## src/rtl/sink_arb_pkg.sv

```systemverilog
// Shared constants and state type for the sink round-robin arbiter.
package sink_arb_pkg;

  localparam int DEF_NUM_SINKS      = 64;
  localparam int DEF_LOG2_NUM_SINKS = 6;

  typedef enum logic [1:0] {
    IDLE  = 2'd0,
    GRANT = 2'd1,
    LOCK  = 2'd2
  } arb_state_e;

endpackage

```

## src/rtl/sink_ffs_enc.sv

```systemverilog
// Find-lowest-set-bit encoder; idx is 0 and found is 0 when vec is empty.
module sink_ffs_enc
  import sink_arb_pkg::*;
#(
  parameter int NUM_SINKS      = DEF_NUM_SINKS,
  parameter int LOG2_NUM_SINKS = DEF_LOG2_NUM_SINKS
) (
  input  logic [NUM_SINKS-1:0]      vec,
  output logic [LOG2_NUM_SINKS-1:0] idx,
  output logic                      found
);

  // Scan from the top down so the lowest set bit is the last one written.
  always_comb begin
    idx   = '0;
    found = 1'b0;
    for (int i = NUM_SINKS - 1; i >= 0; i--) begin
      if (vec[i]) begin
        idx   = LOG2_NUM_SINKS'(i);
        found = 1'b1;
      end
    end
  end

endmodule

```

## src/rtl/sink_rr_arbiter.sv

```systemverilog
// Round-robin arbiter driving the output mux select for NUM_SINKS sinks.
// Optional packet locking (no interleave across a packet) with SINK_ARB_LOCK_EN.
module sink_rr_arbiter
  import sink_arb_pkg::*;
#(
  parameter int NUM_SINKS      = DEF_NUM_SINKS,
  parameter int LOG2_NUM_SINKS = DEF_LOG2_NUM_SINKS
) (
  input  logic                      clk,
  input  logic                      rst,
  input  logic [NUM_SINKS-1:0]      req,
  input  logic [NUM_SINKS-1:0]      last,
  input  logic                      out_ready,
  output logic                      gnt_valid,
  output logic [LOG2_NUM_SINKS-1:0] gnt_idx,
  output logic [NUM_SINKS-1:0]      gnt_onehot,
  output logic [NUM_SINKS-1:0]      ack
);

  localparam logic [LOG2_NUM_SINKS-1:0] PTR_RESET = LOG2_NUM_SINKS'(NUM_SINKS - 1);

  arb_state_e                state_reg;
  logic [LOG2_NUM_SINKS-1:0] ptr_reg;
  logic [LOG2_NUM_SINKS-1:0] gnt_idx_reg;
  logic [NUM_SINKS-1:0]      gnt_onehot_reg;
  logic                      gnt_valid_reg;

  logic [LOG2_NUM_SINKS-1:0] sel_ptr;
  logic [NUM_SINKS-1:0]      masked;
  logic [LOG2_NUM_SINKS-1:0] masked_idx;
  logic [LOG2_NUM_SINKS-1:0] req_idx;
  logic [LOG2_NUM_SINKS-1:0] win_idx;
  logic [NUM_SINKS-1:0]      win_onehot;
  logic                      masked_found;
  logic                      req_found;
  logic                      xfer;
  logic                      gnt_dropped;
  logic                      hold_lock;
  logic                      rearb;

  assign xfer        = gnt_valid_reg & out_ready;
  assign gnt_dropped = gnt_valid_reg & ~req[gnt_idx_reg];

  // On a transfer the mask already reflects the sink just served.
  assign sel_ptr = xfer ? gnt_idx_reg : ptr_reg;

  generate
    for (genvar gi = 0; gi < NUM_SINKS; gi++) begin : g_sink
      assign masked[gi]     = req[gi] & (gi > int'(sel_ptr));
      assign win_onehot[gi] = (int'(win_idx) == gi);
    end
  endgenerate

  sink_ffs_enc #(
    .NUM_SINKS      (NUM_SINKS),
    .LOG2_NUM_SINKS (LOG2_NUM_SINKS)
  ) u_enc_masked (
    .vec   (masked),
    .idx   (masked_idx),
    .found (masked_found)
  );

  sink_ffs_enc #(
    .NUM_SINKS      (NUM_SINKS),
    .LOG2_NUM_SINKS (LOG2_NUM_SINKS)
  ) u_enc_req (
    .vec   (req),
    .idx   (req_idx),
    .found (req_found)
  );

  assign win_idx = masked_found ? masked_idx : req_idx;

`ifdef SINK_ARB_LOCK_EN
  assign hold_lock = ~last[gnt_idx_reg];
`else
  logic unused_last;
  assign unused_last = ^last;
  assign hold_lock   = 1'b0;
`endif

  // A pending grant without out_ready is frozen unless its requester vanished.
  assign rearb = (state_reg == IDLE) | (xfer & ~hold_lock) | (~xfer & gnt_dropped);

  always_ff @(posedge clk or posedge rst) begin
    if (rst) begin
      state_reg      <= IDLE;
      ptr_reg        <= PTR_RESET;
      gnt_idx_reg    <= '0;
      gnt_onehot_reg <= '0;
      gnt_valid_reg  <= 1'b0;
    end else if (rearb) begin
      if (xfer) begin
        ptr_reg <= gnt_idx_reg;
      end
      if (req_found) begin
        state_reg      <= GRANT;
        gnt_valid_reg  <= 1'b1;
        gnt_idx_reg    <= win_idx;
        gnt_onehot_reg <= win_onehot;
      end else begin
        state_reg      <= IDLE;
        gnt_valid_reg  <= 1'b0;
        gnt_onehot_reg <= '0;
      end
`ifdef SINK_ARB_LOCK_EN
    end else if (xfer) begin
      state_reg <= LOCK;
`endif
    end
  end

  assign gnt_valid  = gnt_valid_reg;
  assign gnt_idx    = gnt_idx_reg;
  assign gnt_onehot = gnt_onehot_reg;
  assign ack        = out_ready ? gnt_onehot_reg : '0;

endmodule

```

## config.mk

```make
export PLATFORM = asap7
export DESIGN_NAME = sink_rr_arbiter
export DESIGN_NICKNAME = d
export VERILOG_FILES = /design/src/rtl/sink_arb_pkg.sv /design/src/rtl/sink_ffs_enc.sv /design/src/rtl/sink_rr_arbiter.sv
export SDC_FILE = /design/constraint.sdc
export NUM_CORES = 1
export LEC_CHECK = 0
export ABC_AREA = 1
export BUFFER_PORTS_ARGS = -buffer_cell BUFx2_ASAP7_75t_R
export CORE_ASPECT_RATIO = 0.9
export CORE_MARGIN = 1
export CORE_UTILIZATION = 51
export CORNER = WC
export CTS_BUF_LIST = BUFx4_ASAP7_75t_R
export DETAILED_ROUTE_END_ITERATION = 6
export HOLD_SLACK_MARGIN = 2.0
export PLACE_DENSITY = 0.81
export SLEW_MARGIN = 10
export SYNTH_ARGS = -nofsm -noshare
export SYNTH_HDL_FRONTEND = slang
export SYNTH_HIERARCHICAL = 1
export SYNTH_MINIMUM_KEEP_SIZE = 0
export SYNTH_SLANG_ARGS = --single-unit
```

## constraint.sdc

```tcl
# times in ps, capacitances in fF
create_clock -name clk -period 1245 [get_ports clk]
set_input_delay 62.25 -clock clk [delete_from_list [all_inputs] [get_ports clk]]
set_output_delay 62.25 -clock clk [all_outputs]
set_load 5 [all_outputs]
```

==> results of run 1 <==
## worst max path at each step
stage	cells past startpoint	end	slack, ps
floorplan	50	gnt_onehot[38]	7
global placement	47	gnt_onehot[13]	-21
detailed placement	47	gnt_onehot[13]	-32
CTS	49	gnt_onehot[14]	-24
global route	48	gnt_onehot[14]	-96
finish	48	gnt_onehot[14]	-36
## layer usage
metal / share of wire [%] / global-route usage [%] / up-vias / routed length, um
M1: - / - / 4268 / -
M2: 34 / 28.4 / 5891 / 1080
M3: 49 / 24.1 / 813 / 1540
M4: 14 / 2.77 / 141 / 426
M5: 3.4 / 2.54 / 0 / 106
M6: 0 / 0 / 0 / 0
M7: 0 / 0 / - / 0
## what timing repair did
action	in CTS	in global routing
pin swaps	10	6
gates cloned	1	0
gates resized for setup	20	3
setup buffers	3	3
setup endpoints to repair	64	65
## power by group
part	leakage (nW)	internal, mW	switching, mW
Sequential	146	0.0429	0.00500
Combinational	1590	0.0691	0.147
Clock	24.0	0.0145	0.0194
## final cells by class
type                    instances  area, um^2
clock buffers                  12        1.22
clock inverters                 4       0.292
fillers                      1356        95.8
inverters                     212        9.86
multi-input cells             832        83.7
flip-flops and latches         77        29.2
well taps                     110        3.21
tie cells                      80        3.50
repair buffers                280        21.0
## cells by family (layout without fill, tap and decap cells)
| family | after synthesis | count (layout) | share of synthesized area, % |
|---|---|---|---|
| buf+inv | 285 | 508 | 13.4 |
| other cells | 2 | 80 | 0.0679 |
| flops | 77 | 77 | 22.6 |
| compound gates | 321 | 321 | 28.6 |
| simple gates | 510 | 511 | 35.3 |
## layout by cell type, fill, tap and decap left out, types with 5 or more instances in the layout
cell type    count
TIEHIx1         77
OR2x2           10
BUFx3            6
NOR2x2           5
NOR2x1         210
OR3x1           33
INVx3            6
OR4x1            8
INVx2           26
DFFASRHQNx1     77
NAND3x1          6
BUFx2          266
AOI21x1         95
AND4x1           5
AND3x1          25
INVx1          181
NAND2x1        149
NAND2x2         18
AND2x2          35
BUFx4           12
OA21x2          30
AO21x1          15
OA211x2         19
OAI21x1        158
## critical path, delay by kind of cell (launching register included)
family | cells | cell delay [ps]
AOI/OAI and AO/OA | 35 | 754
DFF | 1 | 108
and+or+nand+nor | 9 | 277
buffers and inverters | 4 | 123
==> summary.txt, run 1 <==
Outcome
  – Status: finished with violations
  – Violated checks: setup timing

Clock tree
  – Clock transition at the registers of the reported paths: between 30 and 40 ps
  – CTS tree: done
  – Clk sinks: between 70 and 80
  – Clock Latency Late Sink: ~93 ps
  – CTS buffer count: 9
  – Hold buffers post-CTS: 0
  – CTS Root Cell: BUFx4
  – # H-tree levels: 3
  – CTS Buffer Depth: 2

Setup path
  – Data arrival, critical path: approximately 1400 ps
  – CP endpoint kind: register
  – CP max FO: 5
  – WS Path Type: register to register
  – R2R setup slack: -36 ps
  – R2R cell count: 48
  – Setup crit start kind: register
  – Reg2reg start: gnt_valid
  – Slowest-stage cell, CP: DFFASRHQNx1
  – Most frequent CP cell: OAI21x1
  – CP peak stage delay: roughly 110 ps
  – Worst EP required: approximately 1300 ps
  – Crit. Startpoint: gnt_valid
  – Reg2reg end: gnt_onehot[14]

Synthesis
  – Post-synth top area share: between 20% and 30%
  – Count leader, synth: NOR2x1
  – Post-synthesis cell type count: 31
  – Post-Syn Area per Cell: 0.108 um^2
  – Dominant synthesized flop cell: DFFASRHQNx1
  – YS warnings: 34
  – Syn Inst Count: about 1200
  – Synth area leader: DFFASRHQNx1
  – Top cells by area, synth: DFFASRHQNx1 (23%), NOR2x1 (15%), OAI21x1 (14%), NAND2x1 (11%), AOI21x1 (8.6%)
  – Yosys reg bits: between 70 and 80
  – Top cells by count, synth: NOR2x1 (215), INVx1 (186), NAND2x1 (165), OAI21x1 (158), AOI21x1 (95)
  – Mapped Area: approximately 130 um^2
  – Post-synth ARST share: 100%
  – Sequential area share after synthesis: between 20% and 30%

Routing
  – Final ANT Viol Nets: 0
  – Vias: ~11000
  – Initial DRC Count: between 200 and 300
  – TritonRoute pass-1 iters: 4
  – DRC Markers: 0
  – Post-detailed-route via-to-cell ratio: slightly below 7
  – Post-Route WL: 3150 um
  – Drt wl/cell: between 1.5 and 2 um

Floorplan
  – IO Pins: ~270
  – Core Rows: between 50 and 60
  – DIE AREA: around 320 um^2
  – Die Y: between 15 and 20 um
  – Die W: approximately 19 um
  – Initial core utilization: 52.0%
  – Core box area: about 250 um^2

Power and ir drop
  – Worst vdd ir: ~0.0017 V
  – Lkg Pwr: approximately 1800 nW
  – Power Dens Cells: between 1500 and 2000 nW/um^2
  – Total power: around 0.30 mW

Placed design
  – DP Area: ~150 um^2
  – Buffers on Ports: about 200
  – Gpl congestion: 0.605
  – DP HPWL: between 2000 and 3000 um
  – Cells after DPL: ~1600
  – DP Worst Slack: -31.8 ps

STA
  – Fraction of the cycle the final worst path needs: 103%
  – Clock skew: approximately 6.7 ps
  – Max Slew Vio Count: 0
  – Unrepaired setup endpoints after global routing: true
  – Fin crit period: between 1000 and 1500 ps
  – Worst hold slack: roughly 19 ps
  – Max-slew headroom: a little under a quarter
  – Worst-margin pin slew: between 200 and 250 ps
  – Final hold violations: 0
  – Final setup vio count: 64
  – Fmax achieved: roughly 0.78 GHz
  – Final worst slack: -35.6 ps
  – Fin Setup TNS: -1231 ps

GRT
  – Vias in the first global route: roughly 10000
  – Grt total ovfl: 0
  – First-pass GRT wire length: roughly 4900 um
  – Largest net degree at the start of global routing: 80
  – Total track usage: 11.9%

Finish
  – Share of post-route cells with drive strength above 1: between 20% and 30%
  – Max reg flops: 64
  – Non-Filler Instances: 1607
  – P&R area growth vs syn: 17.9%
  – Fin nets: around 1600
  – Final Util: between 60% and 70%
  – Post-Layout Inst Area: between 150 and 200 um^2
  – Antenna diode count: 0

Min path
  – Hold Crit Class: input pin to async pin

Flow run
  – Max Cap Viol: 0
Power figures use the tool's default switching activity.
==> inputs of run 2 (changes only) <==
ABC_AREA = 0   (was 1)
CORE_UTILIZATION = 50   (was 51)
CTS_CLUSTER_DIAMETER = 5   (was not set)
RECOVER_POWER = 50   (was not set)
==> run 2 against run 1 <==
Against the previous run:
- the flow finishes with violations (slew limit, setup timing)
- register-to-register slack better by 2 ps
- highest routed layer unchanged
- largest power group unchanged
- via count is 3.7% lower
- combinational power increased by 120%
- routed wire length down 3.7%
- sequential share of layout area is 1.7 points higher
- largest cell class unchanged
- fmax rose by 0.15%
==> summary.txt, run 2 <==
Outcome
  – Status: finished with violations (unchanged)
  – Violated checks: slew limit, setup timing (was setup timing)

STA
  – Max Slew Vio Count: 41 (was 0)
  – Max-slew headroom: -74.9% (was 23.6%)
  – Final hold violations: 0 (unchanged)
  – Fmax achieved: 0.782 GHz (was 0.781 GHz)
  – Final setup vio count: 64 (unchanged)
  – Clock skew: 6.98 ps (was 6.73 ps)
  – Worst hold slack: 52.4 ps (was 19.3 ps)
  – Fraction of the cycle the final worst path needs: 103% (about the same)
  – Fin Setup TNS: -1564 ps (was -1231 ps)
  – Worst-margin pin slew: 560 ps (was 245 ps)
  – Fin crit period: 1279 ps (was 1281 ps)
  – Final worst slack: -33.6 ps (was -35.6 ps)
  – Unrepaired setup endpoints after global routing: true (unchanged)

Floorplan
  – IO Pins: 266 (unchanged)
  – Core Rows: 54 (was 55)
  – Die W: 18.3 um (was 18.8 um)
  – Core box area: 237 um^2 (was 248 um^2)
  – Die Y: 16.7 um (was 17.1 um)
  – Initial core utilization: 50.5% (was 52.0%)
  – DIE AREA: 305 um^2 (was 320 um^2)

Clock tree
  – Clock Latency Late Sink: 93 ps (about the same)
  – CTS tree: done (unchanged)
  – CTS buffer count: 9 (unchanged)
  – CTS Root Cell: BUFx4 (unchanged)
  – # H-tree levels: 3 (unchanged)
  – Clk sinks: 77 (unchanged)
  – Clock transition at the registers of the reported paths: 37 ps (was 35 ps)
  – CTS Buffer Depth: 2 (unchanged)
  – Hold buffers post-CTS: 0 (unchanged)

Flow run
  – Max Cap Viol: 0 (unchanged)

Finish
  – Share of post-route cells with drive strength above 1: 51.6% (was 29.7%)
  – Most frequent cells in the layout: BUFx2 (241), INVx1 (170), AND2x2 (113), OA21x2 (94) (was BUFx2 (266), NOR2x1 (210), INVx1 (181), OAI21x1 (158), NAND2x1 (149))
  – Antenna diode count: 0 (unchanged)
  – P&R area growth vs syn: 16.5% (was 17.9%)
  – Commonest non-fill, non-tap cell in the layout: BUFx2 (unchanged)
  – Max reg flops: 64 (unchanged)
  – Post-Layout Inst Area: 139 um^2 (was 152 um^2)
  – Fin nets: 1426 (was 1623)

Setup path
  – CP peak stage delay: 105 ps (was 108 ps)
  – Worst EP required: 1310 ps (was 1328 ps)
  – Most frequent CP cell: OA211x2 (was OAI21x1)
  – CP max FO: 7 (was 5)
  – Slowest-stage cell, CP: DFFASRHQNx1 (unchanged)
  – Setup crit start kind: register (unchanged)
  – WS Path Type: register to register (unchanged)
  – Data arrival, critical path: 1343 ps (was 1364 ps)
  – CP endpoint kind: register (unchanged)

Routing
  – WL M2: 1030 um (was 1080 um)
  – Post-detailed-route via-to-cell ratio: 7.60 (was 6.92)
  – M3 wire length: 1520 um (was 1540 um)
  – DRC Markers: 0 (unchanged)
  – Initial DRC Count: 364 (was 294)
  – Drt wl/cell: 2.16 um (was 1.96 um)
  – Vias: 10700 (was 11100)
  – Top sig layer: M5 (unchanged)
  – Post-Route WL: 3040 um (was 3150 um)
  – Final ANT Viol Nets: 0 (unchanged)
  – TritonRoute pass-1 iters: 4 (unchanged)
  – Wire length on M4: 392 um (was 426 um)

Placed design
  – DP Worst Slack: -30.3 ps (was -31.8 ps)
  – Gpl congestion: 0.608 (was 0.605)
  – Buffers on Ports: 201 (unchanged)
  – DP HPWL: 2370 um (was 2530 um)
  – DP Area: 138 um^2 (was 149 um^2)

Synthesis
  – Mapped Area: 120 um^2 (was 129 um^2)
  – YS warnings: 34 (unchanged)
  – Top cells by area, synth: DFFASRHQNx1 (24%), AND2x2 (9.7%), AO222x2 (9.4%), OA21x2 (8.0%), INVx1 (6.3%) (was DFFASRHQNx1 (23%), NOR2x1 (15%), OAI21x1 (14%), NAND2x1 (11%), AOI21x1 (8.6%))
  – Yosys reg bits: 77 (unchanged)
  – Dominant synthesized flop cell: DFFASRHQNx1 (unchanged)
  – Sequential area share after synthesis: 24.4% (was 22.6%)
  – Syn Inst Count: 1040 (was 1195)
  – Post-synth ARST share: 100% (unchanged)
  – Top cells by count, synth: INVx1 (171), AND2x2 (132), OA21x2 (94), DFFASRHQNx1 (77), AO222x2 (64) (was NOR2x1 (215), INVx1 (186), NAND2x1 (165), OAI21x1 (158), AOI21x1 (95))
  – Post-synthesis cell type count: 35 (was 31)
  – Post-synth top area share: 24.4% (was 22.6%)
  – Post-Syn Area per Cell: 0.115 um^2 (was 0.108 um^2)
  – Synth area leader: DFFASRHQNx1 (unchanged)
  – Count leader, synth: INVx1 (was NOR2x1)

Min path
  – Hold Crit Class: input pin to register (was input pin to async pin)

GRT
  – Grt total ovfl: 0 (unchanged)
  – Vias in the first global route: 9404 (was 10000)
  – First-pass GRT wire length: 4680 um (was 4870 um)
  – Total track usage: 11.5% (was 11.9%)
  – Largest net degree at the start of global routing: 67 (was 80)

Power and ir drop
  – Lkg Pwr: 1570 nW (was 1760 nW)
  – Worst vdd ir: 0.00230 V (was 0.00169 V)
  – Power Dens Cells: 4280 nW/um^2 (was 1970 nW/um^2)
[run 2: timing repair]
item                       4_1_cts  5_1_grt
setup endpoints to repair       64       64
resized for setup                4        3
setup buffers                    1        1
pin swaps                        3       12
[run 2: cell families (layout without fill, tap and decap cells)]
group	Yosys count	count (layout)	synth area share, %
AO/OA/AOI/OAI	329	329	33.6
AND/OR/NAND/NOR	364	364	27.4
flip-flops	77	77	24.4
buffers and inverters	268	449	14.5
other	2	81	0.0731
[run 2: report_power, final]
| part | internal (mW) | switching, mW | total [mW] | leakage, nW |
|---|---|---|---|---|
| clock network | 0.0135 | 0.0196 | 0.0331 | 22.7 |
| logic | 0.218 | 0.249 | 0.469 | 1380 |
| registers | 0.0870 | 0.00650 | 0.0937 | 169 |
[run 2: critical path: cells and delay by family, from the launching register on]
kind,cells,cell delay (ps)
flip-flops,1,105
AND/OR/NAND/NOR,10,473
AO/OA/AOI/OAI,14,583
buffers and inverters,3,87
[run 2: layout make-up]
type                       instances  area, um^2
timing repair buffer             253        18.6
sequential                        77        29.2
clock buffer                      11        1.12
inverter                         180        9.16
tie                               81        3.54
clock inverter                     5       0.335
fill                            1301        97.6
multi-input combinational        693        74.2
tap                              108        3.15
[run 2: worst paths after layout]
check                            from              to  slack, ps  cells past startpoint
min in group asynchronous         rst  gnt_onehot[62]        119                      2
hold reg to reg            ptr_reg[0]      ptr_reg[0]        108                      2
setup / recovery            gnt_valid  gnt_onehot[49]        -34                     27
max in group asynchronous         rst  gnt_onehot[36]        813                      3
hold / removal              out_ready      ptr_reg[0]         52                      4
setup reg to reg            gnt_valid  gnt_onehot[49]        -34                     27
[run 2: metal layers]
metal,up-vias,global-route usage (%)
M6,0,0
M5,0,2.43
M3,940,24.0
M7,-,0
M4,132,2.54
M2,5565,27.0
M1,4067,-
[run 2: per-stage QoR]
stage | std cells | utilization [%] | power [mW]
after global placement | 1390 | 58.0 | 0.552
after global routing | 1408 | 58.8 | 0.614
final | 1408 | 58.8 | 0.596
after CTS | 1407 | 58.7 | 0.591
after floorplan | 1119 | - | 0.505
after detailed placement | 1390 | 58.0 | 0.557
==> inputs of run 3 (changes only) <==
SETUP_SLACK_MARGIN = 10.0   (was not set)
==> run 3 against run 2 <==
Against the previous run:
- the flow still finishes with violations (slew limit, setup timing)
- clock power shrank 6.9%
- largest cell class unchanged
- via count shrank 0.21%
- non-clock buffer count grew 2
- total power is essentially flat
- setup slack lost 0.38 ps
- register-to-register slack is essentially flat
- die area is the same
- critical path type unchanged
- sequential power is essentially flat
==> summary.txt, run 3 (same netlist as run 2, synthesis figures left out) <==
Outcome
  – Status: finished with violations (unchanged)
  – Violated checks: slew limit, setup timing (unchanged)

Routing
  – Final ANT Viol Nets: 0 (unchanged)
  – Drt wl/cell: 2.18 um (was 2.16 um)
  – Post-Route WL: 3070 um (was 3040 um)
  – Initial DRC Count: 390 (was 364)
  – TritonRoute pass-1 iters: 4 (unchanged)
  – Vias: 10700 (about the same)
  – Post-detailed-route via-to-cell ratio: 7.58 (was 7.60)
  – DRC Markers: 0 (unchanged)

Clock tree
  – CTS Root Cell: BUFx4 (unchanged)
  – CTS buffer count: 9 (unchanged)
  – Clock transition at the registers of the reported paths: 36 ps (was 37 ps)
  – # H-tree levels: 3 (unchanged)
  – CTS Buffer Depth: 2 (unchanged)
  – Hold buffers post-CTS: 0 (unchanged)
  – Clk sinks: 77 (unchanged)
  – CTS tree: done (unchanged)
  – Clock Latency Late Sink: 92 ps (was 93 ps)

Floorplan
  – DIE AREA: 305 um^2 (unchanged)
  – IO Pins: 266 (unchanged)
  – Core Rows: 54 (unchanged)
  – Core box area: 237 um^2 (unchanged)
  – Initial core utilization: 50.5% (unchanged)
  – Die W: 18.3 um (unchanged)
  – Die Y: 16.7 um (unchanged)

Setup path
  – CP max FO: 7 (unchanged)
  – Setup crit start kind: register (unchanged)
  – Data arrival, critical path: 1341 ps (was 1343 ps)
  – CP endpoint kind: register (unchanged)
  – Worst EP required: 1307 ps (was 1310 ps)
  – WS Path Type: register to register (unchanged)

Finish
  – Non-Filler Instances: 1409 (was 1408)
  – Fin nets: 1428 (was 1426)
  – P&R area growth vs syn: 16.6% (was 16.5%)
  – Most frequent cells in the layout: BUFx2 (242), INVx1 (170), AND2x2 (111), OA21x2 (94) (was BUFx2 (241), INVx1 (170), AND2x2 (113), OA21x2 (94))
  – Antenna diode count: 0 (unchanged)
  – Commonest non-fill, non-tap cell in the layout: BUFx2 (unchanged)
  – # fillers: 1303 (was 1301)
  – Share of post-route cells with drive strength above 1: 51.5% (was 51.6%)
  – Max reg flops: 64 (unchanged)

Placed design
  – Gpl congestion: 0.607 (was 0.608)
  – Cells after DPL: 1391 (was 1390)
  – DP HPWL: 2360 um (was 2370 um)
  – Buffers on Ports: 201 (unchanged)

STA
  – Fin Setup TNS: -1727 ps (was -1564 ps)
  – Fraction of the cycle the final worst path needs: 103% (about the same)
  – Max Slew Vio Count: 51 (was 41)
  – Final setup vio count: 65 (was 64)
  – Fmax achieved: 0.782 GHz (about the same)
  – Final worst slack: -34.0 ps (was -33.6 ps)
  – Unrepaired setup endpoints after global routing: true (unchanged)
  – Fin crit period: 1279 ps (about the same)
  – Clock skew: 6.32 ps (was 6.98 ps)
  – Final hold violations: 0 (unchanged)
  – Max-slew headroom: -117% (was -74.9%)
  – Worst-margin pin slew: 696 ps (was 560 ps)

GRT
  – Grt total ovfl: 0 (unchanged)
  – Vias in the first global route: 9319 (was 9404)
  – Total track usage: 11.7% (was 11.5%)
  – First-pass GRT wire length: 4730 um (was 4680 um)
  – Largest net degree at the start of global routing: 67 (unchanged)

Power and ir drop
  – Lkg Pwr: 1580 nW (was 1570 nW)
  – Power Dens Cells: 4270 nW/um^2 (was 4280 nW/um^2)
  – Worst vdd ir: 0.00235 V (was 0.00230 V)

Flow run
  – Max Cap Viol: 0 (unchanged)

Min path
  – Hold Crit Class: input pin to register (unchanged)
-- run 3: cell count changes in the layout (fill, tap and decap cells not counted), moves of 2 or more --
cell	delta
AND2x2	-2
AND2x4	+2
BUFx3	-2
BUFx4	-2
BUFx6f	+2
-- run 3: report_power, final --
| part | internal [mW] | switching [mW] |
|---|---|---|
| registers | 0.0870 | 0.00665 |
| clock network | 0.0114 | 0.0194 |
| logic | 0.219 | 0.250 |
-- run 3: what timing repair did --
| item | 4_1_cts | 5_1_grt |
|---|---|---|
| gates cloned | 0 | 0 |
| endpoints found under the hold margin | 0 | 0 |
| pin swaps | 15 | 1 |
| endpoints found under the setup margin | 64 | 65 |
| resized for setup | 8 | 0 |
| setup buffers | 2 | 1 |
-- run 3: path summary, 6_finish.rpt --
kind                       cells after the start              to  slack, ps           from
setup / recovery                              27  gnt_onehot[49]        -34      gnt_valid
hold / removal                                 5      ptr_reg[1]         76      out_ready
setup reg to reg                              27  gnt_onehot[49]        -34      gnt_valid
hold reg to reg                                2   gnt_onehot[4]        107  gnt_onehot[4]
max in group asynchronous                      3  gnt_onehot[53]        763            rst
min in group asynchronous                      2  gnt_onehot[45]        148            rst
-- run 3: metal layers --
layer,global-route usage (%),wire (um)
M5,2.36,90
M4,2.62,400
M7,0,0
M6,0,0
M3,24.7,1560
M2,26.9,1010
-- run 3: cell type report --
cell class | instances | area, um^2 | share of cell area, %
Timing Repair Buffer | 255 | 19.0 | 13.6
Tie cell | 81 | 3.54 | 2.54
Clock buffer | 9 | 0.919 | 0.658
Sequential cell | 77 | 29.2 | 20.9
Tap cell | 108 | 3.15 | 2.26
Multi-Input combinational cell | 693 | 74.3 | 53.2
Inverter | 180 | 9.16 | 6.56
Clock inverter | 6 | 0.394 | 0.282
-- run 3: stage by stage --
| stage | total power [mW] | area [um^2] | util [%] | hold slack, ps | worst slack [ps] |
|---|---|---|---|---|---|
| 2_1_floorplan | 0.505 | 124 | - | 90.2 | -11.3 |
| 6_report | 0.595 | 140 | 58.9 | 76.3 | -34.0 |
| 3_3_place_gp | 0.553 | 138 | 58.1 | 108 | -20.2 |
| 5_1_grt | 0.614 | 140 | 58.9 | 74.9 | -61.1 |
| 4_1_cts | 0.591 | 140 | 58.9 | 23.4 | -20.0 |
| 3_5_place_dp | 0.558 | 138 | 58.1 | 109 | -24.0 |
-- run 3: worst max-delay path, stage by stage, from the launching register on --
cell         delay [ps]
DFFASRHQNx1         104
INVx2                37
BUFx3                36
AND3x1               34
AO21x1               28
BUFx3                28
OR3x1                35
OA21x2               44
INVx2                12
OA211x2              54
OA21x2               38
OA211x2              48
OA21x2               40
OR5x1                64
OA211x2              56
OR5x1                58
OA211x2              55
OR5x1                59
OA211x2              56
OR5x1                73
AO221x1              48
AOI221x1             22
AND2x2               36
AO21x1               34
AND2x4               40
AND2x4               35
AO222x2              37
OA21x2               34
